[src/rtl/uart_fifo.sv]
// First-word-fall-through FIFO between UART receiver and transmitter.
// Write-to-read latency 1 cycle; ready/valid decoded from registered count only.
module uart_fifo #(
   parameter int DATA_W   = 8,
   parameter int DEPTH    = 16,
   parameter int AF_LEVEL = DEPTH - 2
) (
   input  logic                     clk,
   input  logic                     rst,
   input  logic                     i_clr,
   input  logic                     i_wr_valid,
   input  logic [DATA_W-1:0]        i_wr_data,
   output logic                     o_wr_ready,
   output logic                     o_rd_valid,
   output logic [DATA_W-1:0]        o_rd_data,
   input  logic                     i_rd_ready,
   output logic [$clog2(DEPTH):0]   o_count,
   output logic                     o_almost_full
);

   localparam int AW = $clog2(DEPTH);
   localparam int CW = AW + 1;
   localparam logic [CW-1:0] FULL_C = CW'(DEPTH);
   localparam logic [CW-1:0] AF_C   = CW'(AF_LEVEL);

   logic [DATA_W-1:0] mem_q [DEPTH];
   logic [AW-1:0]     wptr_q, wptr_d;
   logic [AW-1:0]     rptr_q, rptr_d;
   logic [CW-1:0]     cnt_q, cnt_d;
   logic              af_q, af_d;
   logic              wr_en, rd_en;

   assign o_wr_ready    = (cnt_q != FULL_C);
   assign o_rd_valid    = (cnt_q != '0);
   assign wr_en         = i_wr_valid && o_wr_ready;
   assign rd_en         = o_rd_valid && i_rd_ready;
   assign o_count       = cnt_q;
   assign o_almost_full = af_q;
   // Gating keeps the head at zero while empty, which also yields the reset value.
   assign o_rd_data     = o_rd_valid ? mem_q[rptr_q] : '0;

   always_comb begin
      wptr_d = wptr_q;
      rptr_d = rptr_q;
      cnt_d  = cnt_q;
      if (i_clr) begin
         wptr_d = '0;
         rptr_d = '0;
         cnt_d  = '0;
      end else begin
         if (wr_en) wptr_d = wptr_q + 1'b1;
         if (rd_en) rptr_d = rptr_q + 1'b1;
         case ({wr_en, rd_en})
            2'b10:   cnt_d = cnt_q + 1'b1;
            2'b01:   cnt_d = cnt_q - 1'b1;
            default: cnt_d = cnt_q;
         endcase
      end
      af_d = (cnt_d >= AF_C);
   end

   always_ff @(posedge clk or posedge rst) begin
      if (rst) begin
         wptr_q <= '0;
         rptr_q <= '0;
         cnt_q  <= '0;
         af_q   <= 1'b0;
      end else begin
         wptr_q <= wptr_d;
         rptr_q <= rptr_d;
         cnt_q  <= cnt_d;
         af_q   <= af_d;
      end
   end

   always_ff @(posedge clk) begin
      if (wr_en && !i_clr) mem_q[wptr_q] <= i_wr_data;
   end

endmodule

[config.mk]
export PLATFORM = asap7
export DESIGN_NAME = uart_fifo
export DESIGN_NICKNAME = d
export VERILOG_FILES = /design/src/rtl/uart_fifo.sv
export SDC_FILE = /design/constraint.sdc
export NUM_CORES = 1
export LEC_CHECK = 0
export BUFFER_PORTS_ARGS = -buffer_cell BUFx2_ASAP7_75t_R
export CAP_MARGIN = 20
export CORE_ASPECT_RATIO = 0.8
export CORE_UTILIZATION = 67
export CORNER = TC
export CTS_CLUSTER_SIZE = 24
export DETAILED_ROUTE_END_ITERATION = 8
export GPL_TIMING_DRIVEN = 0
export PLACE_DENSITY = 0.86
export SLEW_MARGIN = 20
export SYNTH_ARGS = -nofsm -noshare
export SYNTH_HDL_FRONTEND = slang
export SYNTH_SLANG_ARGS = --single-unit
export TNS_END_PERCENT = 10
[constraint.sdc]
# times in ps, capacitances in fF
create_clock -name clk -period 665 [get_ports clk]
set_input_delay 0 -clock clk [delete_from_list [all_inputs] [get_ports clk]]
set_output_delay 0 -clock clk [all_outputs]
set_load 3 [all_outputs]
==> results of run 1 <==
[routing by layer]
metal / track usage [%] / share of wire, % / up-vias
M1: - / - / 2889
M3: 27.1 / 46 / 774
M5: 3.87 / 2.9 / 2
M6: 0 / 0 / 0
M2: 35.0 / 33 / 4244
M7: 0 / 0 / -
M4: 5.53 / 17 / 94
[registers in the layout, indices dropped and copies added, names as in the netlist]
register       count
wptr_q             4
o_count            5
rptr_q             4
o_almost_full      1
mem_q            128
[stage by stage]
step	hold WS [ps]	cells
6_report	2.45	1016
4_1_cts	0.869	1016
3_5_place_dp	32.7	942
3_3_place_gp	30.4	942
5_1_grt	0.0521	1016
2_1_floorplan	7.61	832
[final cells by class]
type                            instances  area (um^2)  share of cell area, %
Multi-Input combinational cell        528         52.0                   43.5
Sequential cell                       142         42.6                   35.7
Buffer                                 63         6.90                   5.77
Clock buffer                           28         5.79                   4.84
Timing Repair Buffer                   70         5.10                   4.27
Inverter                               85         3.81                   3.18
Tap cell                               82         2.39                   2.00
Tie cell                               14        0.612                  0.512
Clock inverter                          4        0.321                  0.268
[cell usage after synthesis (2+ instances only)]
cell	instances
AND2x2_ASAP7_75t_R	19
AND3x1_ASAP7_75t_R	22
AND4x1_ASAP7_75t_R	3
AO21x1_ASAP7_75t_R	48
AO21x2_ASAP7_75t_R	3
BUFx12f_ASAP7_75t_R	7
BUFx2_ASAP7_75t_R	29
BUFx3_ASAP7_75t_R	17
BUFx6f_ASAP7_75t_R	10
DFFASRHQNx1_ASAP7_75t_R	14
DFFHQNx1_ASAP7_75t_R	128
FAx1_ASAP7_75t_R	2
INVx1_ASAP7_75t_R	81
INVx2_ASAP7_75t_R	3
NAND2x1_ASAP7_75t_R	140
NAND2x2_ASAP7_75t_R	12
NOR2x1_ASAP7_75t_R	44
OA211x2_ASAP7_75t_R	65
OA21x2_ASAP7_75t_R	92
OAI21x1_ASAP7_75t_R	3
OR2x2_ASAP7_75t_R	3
OR3x1_ASAP7_75t_R	48
OR4x2_ASAP7_75t_R	2
OR5x1_ASAP7_75t_R	3
XNOR2x2_ASAP7_75t_R	6
[worst max-delay path: stages, from the launching register on]
cell and delay, ps:
DFFASRHQNx1_ASAP7_75t_R 92, AND5x1_ASAP7_75t_R 49, OR2x2_ASAP7_75t_R 35, AO21x1_ASAP7_75t_R 37, FAx1_ASAP7_75t_R 34, INVx1_ASAP7_75t_R 25
FAx1_ASAP7_75t_R 40, NAND2x1_ASAP7_75t_R 20, OR4x1_ASAP7_75t_R 40, AND4x1_ASAP7_75t_R 21, XNOR2x2_ASAP7_75t_R 30, AO22x2_ASAP7_75t_R 22
[kinds of logic (layout without fill, tap and decap cells)]
family                     Yosys count  count (layout)
xor gates and xnor gates             7               7
AOI/OAI and AO/OA                  215             215
adders and majority gates            2               2
DFF                                142             142
and+or+nand+nor                    304             304
buffers and inverters              148             250
other                                1              14
[placed cells by master (no fill, tap or decap), types with 6 or more instances in the layout]
master and count:
BUFx6f_ASAP7_75t_R 10, INVx1_ASAP7_75t_R 81, AO21x1_ASAP7_75t_R 48, AND2x2_ASAP7_75t_R 19, XNOR2x2_ASAP7_75t_R 6, OA211x2_ASAP7_75t_R 65
NAND2x1_ASAP7_75t_R 140, BUFx10_ASAP7_75t_R 19, OA21x2_ASAP7_75t_R 92, BUFx2_ASAP7_75t_R 101, NOR2x1_ASAP7_75t_R 44, DFFHQNx1_ASAP7_75t_R 128
BUFx3_ASAP7_75t_R 17, NAND2x2_ASAP7_75t_R 12, DFFASRHQNx1_ASAP7_75t_R 14, OR3x1_ASAP7_75t_R 48, TIEHIx1_ASAP7_75t_R 14, BUFx12f_ASAP7_75t_R 7
AND3x1_ASAP7_75t_R 22
[how the worst min path moves through the flow]
stage,start,end,slack [ps],cells after the start
after global routing,i_wr_data[3],mem_q[8][3]$_DFFE_PP_,0.05,5
after global placement,rst,o_almost_full$_DFF_PP0_,30,2
after CTS,i_wr_data[3],mem_q[13][3]$_DFFE_PP_,0.9,5
after detailed placement,rst,o_almost_full$_DFF_PP0_,33,2
after floorplan,rst,o_almost_full$_DFF_PP0_,8,1
final,i_wr_data[0],mem_q[0][0]$_DFFE_PP_,2,5
[power breakdown]
group | total [mW] | leakage, nW | switching, mW | internal (mW)
sequential | 0.375 | 30.3 | 0.0504 | 0.325
clock | 0.285 | 9.00 | 0.103 | 0.182
combinational | 0.412 | 76.9 | 0.192 | 0.220
[timing repair]
action | in CTS | in global routing
resized for setup | 0 | 0
hold buffers | 42 | 0
endpoints found under the hold margin | 150 | 0
==> Flow_metrics.wiki, run 1 <==
{| class="wikitable"
! Metric !! Value
|-
| Crit path setup slack, layout || 201 ps
|-
| Number of hold-slack violations in the final timing report || 0
|-
| Global-route wire length before repair || 3810 um
|-
| Max Cap Violations || 0
|-
| Endpoint of the worst setup timing path || o_almost_full$_DFF_PP0_
|-
| Critical path required time || 736 ps
|-
| Clock H-tree levels || 4
|-
| Overall power of the completed layout || 1.07 mW
|-
| Total CTS buffers || 17
|-
| Hpwl dp || 1710 um
|-
| Iteration-0 DRC Markers || ~310
|-
| DRT M2 WL || ~850 um
|-
| Number of slew-limit violations in the final report || 0
|-
| Clock tree buffer depth || 2
|-
| Port Buffers || 28
|-
| Overall die width || 16.0 um
|-
| Fraction of the mapped netlist area in compound gates || 21.2%
|-
| Post-synth ARST share || 9.86%
|-
| Biggest area contributors in the synthesized netlist || DFFHQNx1_ASAP7_75t_R (35%), NAND2x1_ASAP7_75t_R (12%), OA21x2_ASAP7_75t_R (8.9%)
|-
| Initial Utilization || a little under 70%
|-
| Cell area after synthesis || 105 um^2
|-
| Final Net Count || 936
|-
| Worst vdd rail ir drop || 4.63 mV
|-
| Routed length on M3 || between 1000 and 1500 um
|-
| LEAKAGE || 116 nW
|-
| Register-to-register path setup slack || around 200 ps
|-
| Buffer count from post-CTS setup fixing || 0
|-
| Post-route clock period utilization || 69.8%
|-
| Routed wl M4 || 443 um
|-
| Post-Syn Area per Cell || ~0.13 um^2
|-
| Latest clock arrival within the worst-skew pair || 86 ps
|-
| Fraction of synthesized cell area in xor and xnor cells || around 1.1%
|-
| Fmax achieved || 2150 MHz
|-
| Sort of element at the end of the critical path || flop
|-
| Fraction of post-synthesis cell area in the top cell type by area || 35.4%
|-
| Mean routed wirelength per cell || 2.49 um
|-
| Detailed-route wire length || 2530 um
|-
| Sequential fraction of the synthesis area || 40.4%
|-
| Launch point of the critical path || o_count[2]$_DFF_PP0_
|-
| Critical Setup Path Class || reg -> reg
|-
| Filler Cell Count || 703
|-
| Power per cell area || between 8000 and 9000 nW/um^2
|-
| Area delta synth->final || 13.4%
|-
| Synth unique cells || 40
|-
| Final critical path time including I/O delays and setup || between 400 and 500 ps
|-
| Remaining routing DRC violations || 0
|-
| Cell area reported after detailed placement || 110 um^2
|-
| Number of cells produced by synthesis || 819
|-
| Pin slew with the least headroom to its limit || 85.4 ps
|-
| CTS tree || done
|-
| Arrival time worst endpoint || 535 ps
|-
| Fraction of layout cells with a size suffix above 1 || 40.5%
|-
| Library cell with the largest summed area after synthesis || DFFHQNx1_ASAP7_75t_R
|-
| Largest fanout on the critical path || 8
|-
| Reg2reg start || o_count[2]$_DFF_PP0_
|-
| Sum of negative setup slack || 0 ps
|-
| Die footprint || ~210 um^2
|-
| Setup repair after global routing missed its margin || no
|-
| Total track usage || 14.5%
|-
| Diodes inserted || 0
|-
| Grt ovf || 0
|-
| Post-route cell area || 120 um^2
|-
| Basic-gate share of the synthesized area counting and, or, nand and nor cells || 26.6%
|-
| Slew margin rel. || 73.3%
|-
| Count of boundary I/O pins || 29
|-
| Crit path launch type || flop
|-
| #FFs+latches synth || 142
|-
| CTS clk-pin slew, worst paths || 16 ps
|-
| Post-route antenna net violation count || 0
|-
| Drt pass-1 iters || 6
|-
| Run status || completed
|-
| Worst hold-check path type || in -> reg
|-
| Height of the chip || ~13 um
|-
| Worst R2R Path Depth || 11
|-
| Final weighted congestion in routability-driven placement || 0.656
|-
| Maximum number of pins on one net before global-route repair || 17
|-
| Root Buffer Master || BUFx4_ASAP7_75t_R
|-
| Clock net sink count || 142
|-
| FF-to-FF End || o_almost_full$_DFF_PP0_
|-
| Worst setup timing slack at the placement stage || a little over 200 ps
|-
| Fraction of the mapped netlist area in adder cells || 0.387%
|-
| Floorplan core area || 155 um^2
|-
| Via count of the first global-routing pass || 6945
|-
| Total number of vias || approximately 8000
|-
| Standard-cell row count || 41
|-
| Count of final setup violators || 0
|-
| Vias per std cell || 7.88
|-
| Yosys Warn Count || 1
|-
| Largest family of logic cells by synthesized area || simple AND/OR/NAND/NOR gates
|-
| Post-route core utilization || between 70 and 80%
|-
| Top FF cell, synth || DFFHQNx1_ASAP7_75t_R
|-
| Layout Skew || 6.67 ps
|}
No activity file was read; power rests on OpenSTA's default activity.
==> run 2: changes to the inputs <==
--- a/config.mk
+++ b/config.mk
@@ -8,12 +8,12 @@
 export BUFFER_PORTS_ARGS = -buffer_cell BUFx2_ASAP7_75t_R
 export CAP_MARGIN = 20
 export CORE_ASPECT_RATIO = 0.8
-export CORE_UTILIZATION = 67
+export CORE_UTILIZATION = 56
 export CORNER = TC
 export CTS_CLUSTER_SIZE = 24
 export DETAILED_ROUTE_END_ITERATION = 8
 export GPL_TIMING_DRIVEN = 0
-export PLACE_DENSITY = 0.86
+export PLACE_DENSITY = 0.77
 export SLEW_MARGIN = 20
 export SYNTH_ARGS = -nofsm -noshare
 export SYNTH_HDL_FRONTEND = slang
==> constraint.sdc (replaced) <==
# times in ps, capacitances in fF
create_clock -name clk -period 390 [get_ports clk]
set_input_delay 0 -clock clk [delete_from_list [all_inputs] [get_ports clk]]
set_output_delay 0 -clock clk [all_outputs]
set_load 3 [all_outputs]
==> run 2 against run 1 <==
The flow now finishes with violations (negative setup slack). Sequential power rose by 68%. Critical path depth rose by 1. Global-route usage fell by 2.5 points. Die area rose by 17%. Utilization fell by 12 points. Clock power rose by 57%. Clock skew fell by 1.5 ps. Worst setup slack got worse by 240 ps. Via count fell by 2.8%. Critical endpoint is now o_count[3]$_DFF_PP0_. Largest power group unchanged.
==> Flow_metrics.wiki, run 2 (same netlist as run 1, synthesis figures left out) <==
{| class="wikitable"
! Metric !! Value
|-
| Run status || complete, but fails checks
|-
| Violated checks || negative setup slack
|-
| Post-route clock period utilization || 110% (+40 points)
|-
| Critical path required time || 455 ps (-281 ps)
|-
| Clk pwr share || 24.3% (-2.3 points)
|-
| Port Buffers || 28 (unchanged)
|-
| Most frequent standard cell in the layout excluding fill and tap cells || NAND2x1_ASAP7_75t_R
|-
| Largest reg by FF count || mem_q
|-
| Post-route worst hold slack || 3.14 ps (+0.691 ps)
|-
| Overall power of the completed layout || 1.84 mW (+72%)
|-
| Instance count after placement with tap cells included || 950 (+0.85%)
|-
| Number of hold-slack violations in the final timing report || 0 (unchanged)
|-
| Power dissipated by switching net loads || 0.595 mW (+72%)
|-
| Height of the chip || 14.3 um (+8.0%)
|-
| Power per cell area || 15200 nW/um^2 (+69%)
|-
| Diodes inserted || 0 (unchanged)
|-
| Latest clock arrival within the worst-skew pair || 84 ps (-2 ps)
|-
| Maximum number of pins on one net before global-route repair || 17 (unchanged)
|-
| Slew margin rel. || 74.5% (+1.2 points)
|-
| Remaining routing DRC violations || 0 (unchanged)
|-
| Final critical path time including I/O delays and setup || 430 ps (-34.2 ps)
|-
| Clock net sink count || 142 (unchanged)
|-
| Post-route cell area || 121 um^2 (+1.4%)
|-
| Floorplan core area || 186 um^2 (+20%)
|-
| Overall die width || 17.3 um (+8.2%)
|-
| Sum of negative setup slack || -77.0 ps (-77.0 ps)
|-
| Power share of the combinational group || 41.4% (+3.0 points)
|-
| Slowest Stage Delay on Critical Path || 76 ps (-16 ps)
|-
| Fraction of layout cells with a size suffix above 1 || 41.9% (+1.4 points)
|-
| Sw Share || 32.3% (+0.12 points)
|-
| Max Cap Violations || 0 (unchanged)
|-
| Cell internal power dissipation || 1.25 mW (+71%)
|-
| Count of final setup violators || 2 (+2)
|-
| Worst vdd rail ir drop || 5.09 mV (+9.9%)
|-
| Crit path setup slack, layout || -40.2 ps (-241 ps)
|-
| Fmax achieved || 2320 MHz (+7.9%)
|-
| Most frequent cells in the layout || NAND2x1_ASAP7_75t_R (140), DFFHQNx1_ASAP7_75t_R (128), BUFx2_ASAP7_75t_R (96), OA21x2_ASAP7_75t_R (92), INVx1_ASAP7_75t_R (80)
|-
| Post-route antenna net violation count || 0 (unchanged)
|-
| Final weighted congestion in routability-driven placement || 0.635 (-3.2%)
|-
| Initial Utilization || 56.8% (-11 points)
|-
| Sort of element at the end of the critical path || flop
|-
| Cell area reported after detailed placement || 111 um^2 (+0.22%)
|-
| Total number of vias || 7779 (-2.8%)
|-
| Worst hold-check path type || in -> reg
|-
| Drt pass-1 iters || 4 (-2)
|-
| Total CTS buffers || 17 (unchanged)
|-
| Area delta synth->final || 15.1%
|-
| Critical path cell sequence || BUFx3 -> AND4x2 -> INVx1 -> AO21x2 -> FAx1 -> INVx1 -> FAx1 -> NAND2x1 -> OR4x1 -> AND4x1 -> XNOR2x2 -> AND2x2
|-
| Via count of the first global-routing pass || 6793 (-2.2%)
|-
| Pin slew with the least headroom to its limit || 81.5 ps (-3.86 ps)
|-
| Largest fanout on the critical path || 4 (-4)
|-
| Arrival time worst endpoint || 495 ps (-40 ps)
|-
| Mean routed wirelength per cell || 2.37 um (-4.8%)
|-
| Clock tree buffer depth || 2 (unchanged)
|-
| Standard-cell row count || 45 (+9.8%)
|-
| Total track usage || 12.0% (-2.5 points)
|-
| Die footprint || 247 um^2 (+17%)
|-
| Library cell contributing the largest single delay on the critical path || DFFASRHQNx1_ASAP7_75t_R
|-
| Setup repair after global routing missed its margin || yes
|-
| Global-route wire length before repair || 3700 um (-2.9%)
|-
| Crit path launch type || flop
|-
| CP bufs+invs || 3 (+2)
|-
| Hpwl dp || 1730 um (+0.97%)
|-
| Crit path max-delay family || simple AND/OR/NAND/NOR gates
|-
| Grt ovf || 0 (unchanged)
|-
| Critical Setup Path Class || reg -> reg
|-
| Detailed-route wire length || 2470 um (-2.4%)
|-
| Number of slew-limit violations in the final report || 0 (unchanged)
|-
| Post-route insts no fill || 1041 (+2.5%)
|-
| Final Net Count || 954 (+1.9%)
|-
| Part of the total power dissipated in sequential elements || 34.2% (-0.8 points)
|-
| Count of boundary I/O pins || 29 (unchanged)
|-
| Root Buffer Master || BUFx4_ASAP7_75t_R
|-
| Iteration-0 DRC Markers || 210 (-33%)
|-
| Max reg flops || 128 (unchanged)
|-
| CTS clk-pin slew, worst paths || 16 ps (about the same)
|-
| CTS tree || done
|-
| LEAKAGE || 119 nW (+2.2%)
|-
| Clock H-tree levels || 4 (unchanged)
|-
| Layout Skew || 5.19 ps (-1.49 ps)
|-
| Vias per std cell || 7.47 (-5.1%)
|}
## run 2: changes by cell type in the layout (fill, tap and decap cells not counted), sizes merged
cell  previous run  this run
BUF            161       176
INV             89        91
## run 2: area by class of cell
class | instances | area [um^2]
buffer | 63 | 7.07
sequential | 142 | 42.6
clock buffer | 25 | 5.07
inverter | 85 | 3.82
timing repair buffer | 88 | 6.68
fill | 938 | 64.4
multi-input combinational | 528 | 52.3
tap | 90 | 2.62
tie | 14 | 0.612
clock inverter | 6 | 0.481
## run 2: timing repair
item                                   in CTS  in global routing
pin swaps                                   7                  7
gates resized for setup                     3                  7
hold buffers                               42                  0
setup endpoints to repair                  11                 11
endpoints found under the hold margin     127                  0
setup buffers                               8                 10
## run 2: path summary, 6_finish.rpt
check,start,slack [ps],endpoint,depth (start not counted)
min reg2reg,mem_q[6][3]$_DFFE_PP_,66,mem_q[6][3]$_DFFE_PP_,2
min,i_clr,3,o_almost_full$_DFF_PP0_,6
max in group asynchronous,rst,349,wptr_q[3]$_DFFE_PP0P_,7
max reg2reg,o_count[0]$_DFF_PP0_,-40,o_count[3]$_DFF_PP0_,12
min in group asynchronous,rst,11,wptr_q[0]$_DFFE_PP0P_,7
max,o_count[0]$_DFF_PP0_,-40,o_count[3]$_DFF_PP0_,12
## run 2: per-layer routing
layer / track usage [%] / wire length (um) / part of all wire [%] / vias to the layer above
M5: 2.20 / 45 / 1.8 / 4
M7: 0 / 0 / 0 / -
M4: 3.39 / 347 / 14 / 51
M2: 30.4 / 916 / 37 / 4187
M1: - / - / - / 2925
M6: 0 / 3 / 0.12 / 0
M3: 22.7 / 1160 / 47 / 612
## run 2: worst min-delay path: stages
cell and delay (ps):
BUFx2_ASAP7_75t_R 13, BUFx2_ASAP7_75t_R 21, BUFx2_ASAP7_75t_R 22, OR3x1_ASAP7_75t_R 18, OAI21x1_ASAP7_75t_R 9, AO22x2_ASAP7_75t_R 18
## run 2: power by group through the flow
stage | clock (mW) | combinational (mW) | sequential, mW
floorplan | 0 | 0.564 | 0.635
detailed placement | 0 | 0.677 | 0.647
global route | 0.462 | 0.791 | 0.634
global placement | 0 | 0.671 | 0.646
finish | 0.448 | 0.764 | 0.631
CTS | 0.448 | 0.723 | 0.631
## run 2: through the flow
stage	util [%]	setup WS [ps]
detailed placement	59.6	-57.1
global route	65.3	-44.4
finish	65.3	-40.2
global placement	59.6	-48.4
floorplan	-	-24.7
CTS	64.7	-34.9
==> run 3: changes to the inputs <==
--- a/config.mk
+++ b/config.mk
@@ -5,13 +5,14 @@
 export SDC_FILE = /design/constraint.sdc
 export NUM_CORES = 1
 export LEC_CHECK = 0
-export BUFFER_PORTS_ARGS = -buffer_cell BUFx2_ASAP7_75t_R
-export CAP_MARGIN = 20
+export CAP_MARGIN = 10
 export CORE_ASPECT_RATIO = 0.8
-export CORE_UTILIZATION = 56
+export CORE_UTILIZATION = 57
 export CORNER = TC
+export CTS_CLUSTER_DIAMETER = 40
 export CTS_CLUSTER_SIZE = 24
 export DETAILED_ROUTE_END_ITERATION = 8
+export DONT_BUFFER_PORTS = 1
 export GPL_TIMING_DRIVEN = 0
 export PLACE_DENSITY = 0.77
 export SLEW_MARGIN = 20
==> run 3 against run 2 <==
The run still ends with negative setup slack unresolved. Clock-buffer cell count did not move. Non-clock buffer count did not move. Critical path type unchanged. Highest routed layer is now M5. Sequential power rose by 1%. Flip-flop and latch count did not move. Cell count barely moved. Largest power group unchanged.
==> Flow_metrics.wiki, run 3 (same netlist as run 1, synthesis figures left out) <==
{| class="wikitable"
! Metric !! Value
|-
| Root Buffer Master || BUFx4_ASAP7_75t_R
|-
| Crit path launch type || flop
|-
| Count of final setup violators || 2 (unchanged)
|-
| Post-route antenna net violation count || 0 (unchanged)
|-
| Largest fanout on the critical path || 4 (unchanged)
|-
| Sort of element at the end of the critical path || flop
|-
| Clock H-tree levels || 4 (unchanged)
|-
| Number of slew-limit violations in the final report || 0 (unchanged)
|-
| Worst vdd rail ir drop || 4.82 mV (-5.3%)
|-
| M2 routing resource usage after global routing || 31.9% (+1.5 points)
|-
| Remaining routing DRC violations || 0 (unchanged)
|-
| Iteration-0 DRC Markers || 254 (+21%)
|-
| Overall die width || 17.2 um (-0.78%)
|-
| Drt pass-1 iters || 4 (unchanged)
|-
| Max reg flops || 128 (unchanged)
|-
| Latest clock arrival within the worst-skew pair || 85 ps (about the same)
|-
| Multi-input logic area || 52.3 um^2 (unchanged)
|-
| Power per cell area || 15200 nW/um^2 (about the same)
|-
| Filler Cell Count || 907 (-3.3%)
|-
| Violated checks || negative setup slack
|-
| LEAKAGE || 119 nW (about the same)
|-
| Total track usage || 12.7% (+0.65 points)
|-
| Slew margin rel. || 75.2% (+0.73 points)
|-
| Mean routed wirelength per cell || 2.43 um (+2.2%)
|-
| Diodes inserted || 0 (unchanged)
|-
| Max Cap Violations || 0 (unchanged)
|-
| Critical path required time || 460 ps (+5 ps)
|-
| Global-route wire length before repair || 3760 um (+1.7%)
|-
| Vias per std cell || 7.58 (+1.4%)
|-
| Setup repair after global routing missed its margin || yes
|-
| Fraction of layout cells with a size suffix above 1 || 41.8% (-0.044 points)
|-
| Standard-cell row count || 44 (-2.2%)
|-
| Port Buffers || 0 (-100%)
|-
| Post-route clock period utilization || 106% (-4.6 points)
|-
| Worst hold-check path type || in -> reg
|-
| Clock net sink count || 142 (unchanged)
|-
| Maximum number of pins on one net before global-route repair || 17 (unchanged)
|-
| Final Net Count || 954 (unchanged)
|-
| Layout Skew || 5.84 ps (+0.656 ps)
|-
| Floorplan core area || 180 um^2 (-2.9%)
|-
| Via count of the first global-routing pass || 6823 (+0.44%)
|-
| Grt ovf || 0 (unchanged)
|-
| Total CTS buffers || 17 (unchanged)
|-
| Hpwl dp || 1760 um (+1.6%)
|-
| Die footprint || 244 um^2 (-1.5%)
|-
| Fmax achieved || 2420 MHz (+4.3%)
|-
| Number of hold-slack violations in the final timing report || 0 (unchanged)
|-
| Most frequent cells in the layout || NAND2x1_ASAP7_75t_R (140), DFFHQNx1_ASAP7_75t_R (128), BUFx2_ASAP7_75t_R (105), OA21x2_ASAP7_75t_R (92), INVx1_ASAP7_75t_R (81)
|-
| Most frequent standard cell in the layout excluding fill and tap cells || NAND2x1_ASAP7_75t_R
|-
| Clock tree buffer depth || 2 (unchanged)
|-
| Most congested layer reported by global routing || M2
|-
| Area delta synth->final || 15.5%
|-
| Count of boundary I/O pins || 29 (unchanged)
|-
| Run status || complete, but fails checks
|-
| Initial Utilization || 58.5% (+1.7 points)
|-
| Largest reg by FF count || mem_q
|-
| M3 usage || 23.6% (+0.96 points)
|-
| Critical Setup Path Class || reg -> reg
|-
| CTS tree || done
|-
| Arrival time worst endpoint || 482 ps (-13 ps)
|-
| Crit path setup slack, layout || -22.5 ps (+17.8 ps)
|-
| CTS clk-pin slew, worst paths || 17 ps (about the same)
|-
| Final weighted congestion in routability-driven placement || 0.634 (about the same)
|-
| GR Layer Usage M4 || 3.75% (+0.36 points)
|-
| Detailed-route wire length || 2520 um (+2.1%)
|-
| Height of the chip || 14.2 um (-0.76%)
|-
| Register cell area after layout || 42.6 um^2 (unchanged)
|-
| Final critical path time including I/O delays and setup || 412 ps (-17.8 ps)
|-
| Sum of negative setup slack || -43.3 ps (+33.7 ps)
|-
| Worst setup timing slack at the placement stage || -55.4 ps (+1.74 ps)
|-
| Pin slew with the least headroom to its limit || 79.2 ps (-2.32 ps)
|-
| Total number of vias || 7880 (+1.3%)
|}
==> run 3: changes by cell type in the layout (fill, tap and decap cells not counted), sizes merged <==
cell,change
CKINVDC,+1
==> run 3: layout make-up <==
| cell class | instances | share of cell area (%) |
|---|---|---|
| plain buffers | 63 | 5.66 |
| clock buffers | 25 | 4.54 |
| clock inverters | 7 | 0.706 |
| inverters | 85 | 3.12 |
| multi-input cells | 528 | 42.9 |
| flip-flops and latches | 142 | 35.0 |
| well taps | 88 | 2.11 |
| tie cells | 14 | 0.503 |
| repair buffers | 88 | 5.41 |
==> run 3: per-stage QoR <==
stage | std cells | cell area, um^2 | hold slack (ps) | total power, mW | utilization [%]
after CTS | 1038 | 122 | 3.18 | 1.83 | 67.5
after global placement | 920 | 109 | 8.75 | 1.28 | 60.2
after global routing | 1040 | 122 | 1.79 | 1.89 | 67.6
after detailed placement | 920 | 109 | 9.29 | 1.29 | 60.2
final | 1040 | 122 | 5.91 | 1.85 | 67.6
after floorplan | 832 | 106 | 7.61 | 1.20 | -
==> run 3: what timing repair did <==
item / in CTS / in global routing
setup buffers: 10 / 2
pin swaps: 10 / 4
gates resized for setup: 2 / 0
hold endpoints to repair: 156 / 0
setup endpoints to repair: 4 / 2
hold buffers: 76 / 0
==> run 3: worst max-delay path, stage by stage, from the launching register on <==
cell and delay, ps:
DFFASRHQNx1_ASAP7_75t_R 82, AND5x2_ASAP7_75t_R 41, OR2x6_ASAP7_75t_R 26, AO21x2_ASAP7_75t_R 29, FAx1_ASAP7_75t_R 28, INVx1_ASAP7_75t_R 24
FAx1_ASAP7_75t_R 39, NAND2x1_ASAP7_75t_R 18, OR4x1_ASAP7_75t_R 36, AND4x1_ASAP7_75t_R 20, XNOR2x2_ASAP7_75t_R 30, AO22x2_ASAP7_75t_R 22
==> run 3: power by group <==
part           total [mW]  internal (mW)  switching, mW
sequential          0.637          0.554         0.0823
clock               0.488          0.307          0.181
combinational       0.726          0.390          0.336
total                1.85           1.25          0.599
==> run 3: final timing paths <==
path	startpoint	endpoint	slack, ps	cells past startpoint
setup / recovery	o_count[1]$_DFF_PP0_	o_almost_full$_DFF_PP0_	-22	11
max in group asynchronous	rst	rptr_q[3]$_DFFE_PP0P_	352	7
hold reg to reg	mem_q[15][7]$_DFFE_PP_	mem_q[15][7]$_DFFE_PP_	66	2
hold / removal	i_wr_data[6]	mem_q[0][6]$_DFFE_PP_	6	5
setup reg to reg	o_count[1]$_DFF_PP0_	o_almost_full$_DFF_PP0_	-22	11
min in group asynchronous	rst	wptr_q[1]$_DFFE_PP0P_	8	7
==> run 3: routing by layer <==
layer / vias up / routed length [um] / share of wire (%)
M6: 0 / 0 / 0
M2: 4255 / 967 / 38
M4: 67 / 373 / 15
M1: 2925 / - / -
M3: 633 / 1140 / 45
M7: - / 0 / 0
M5: 0 / 44 / 1.7
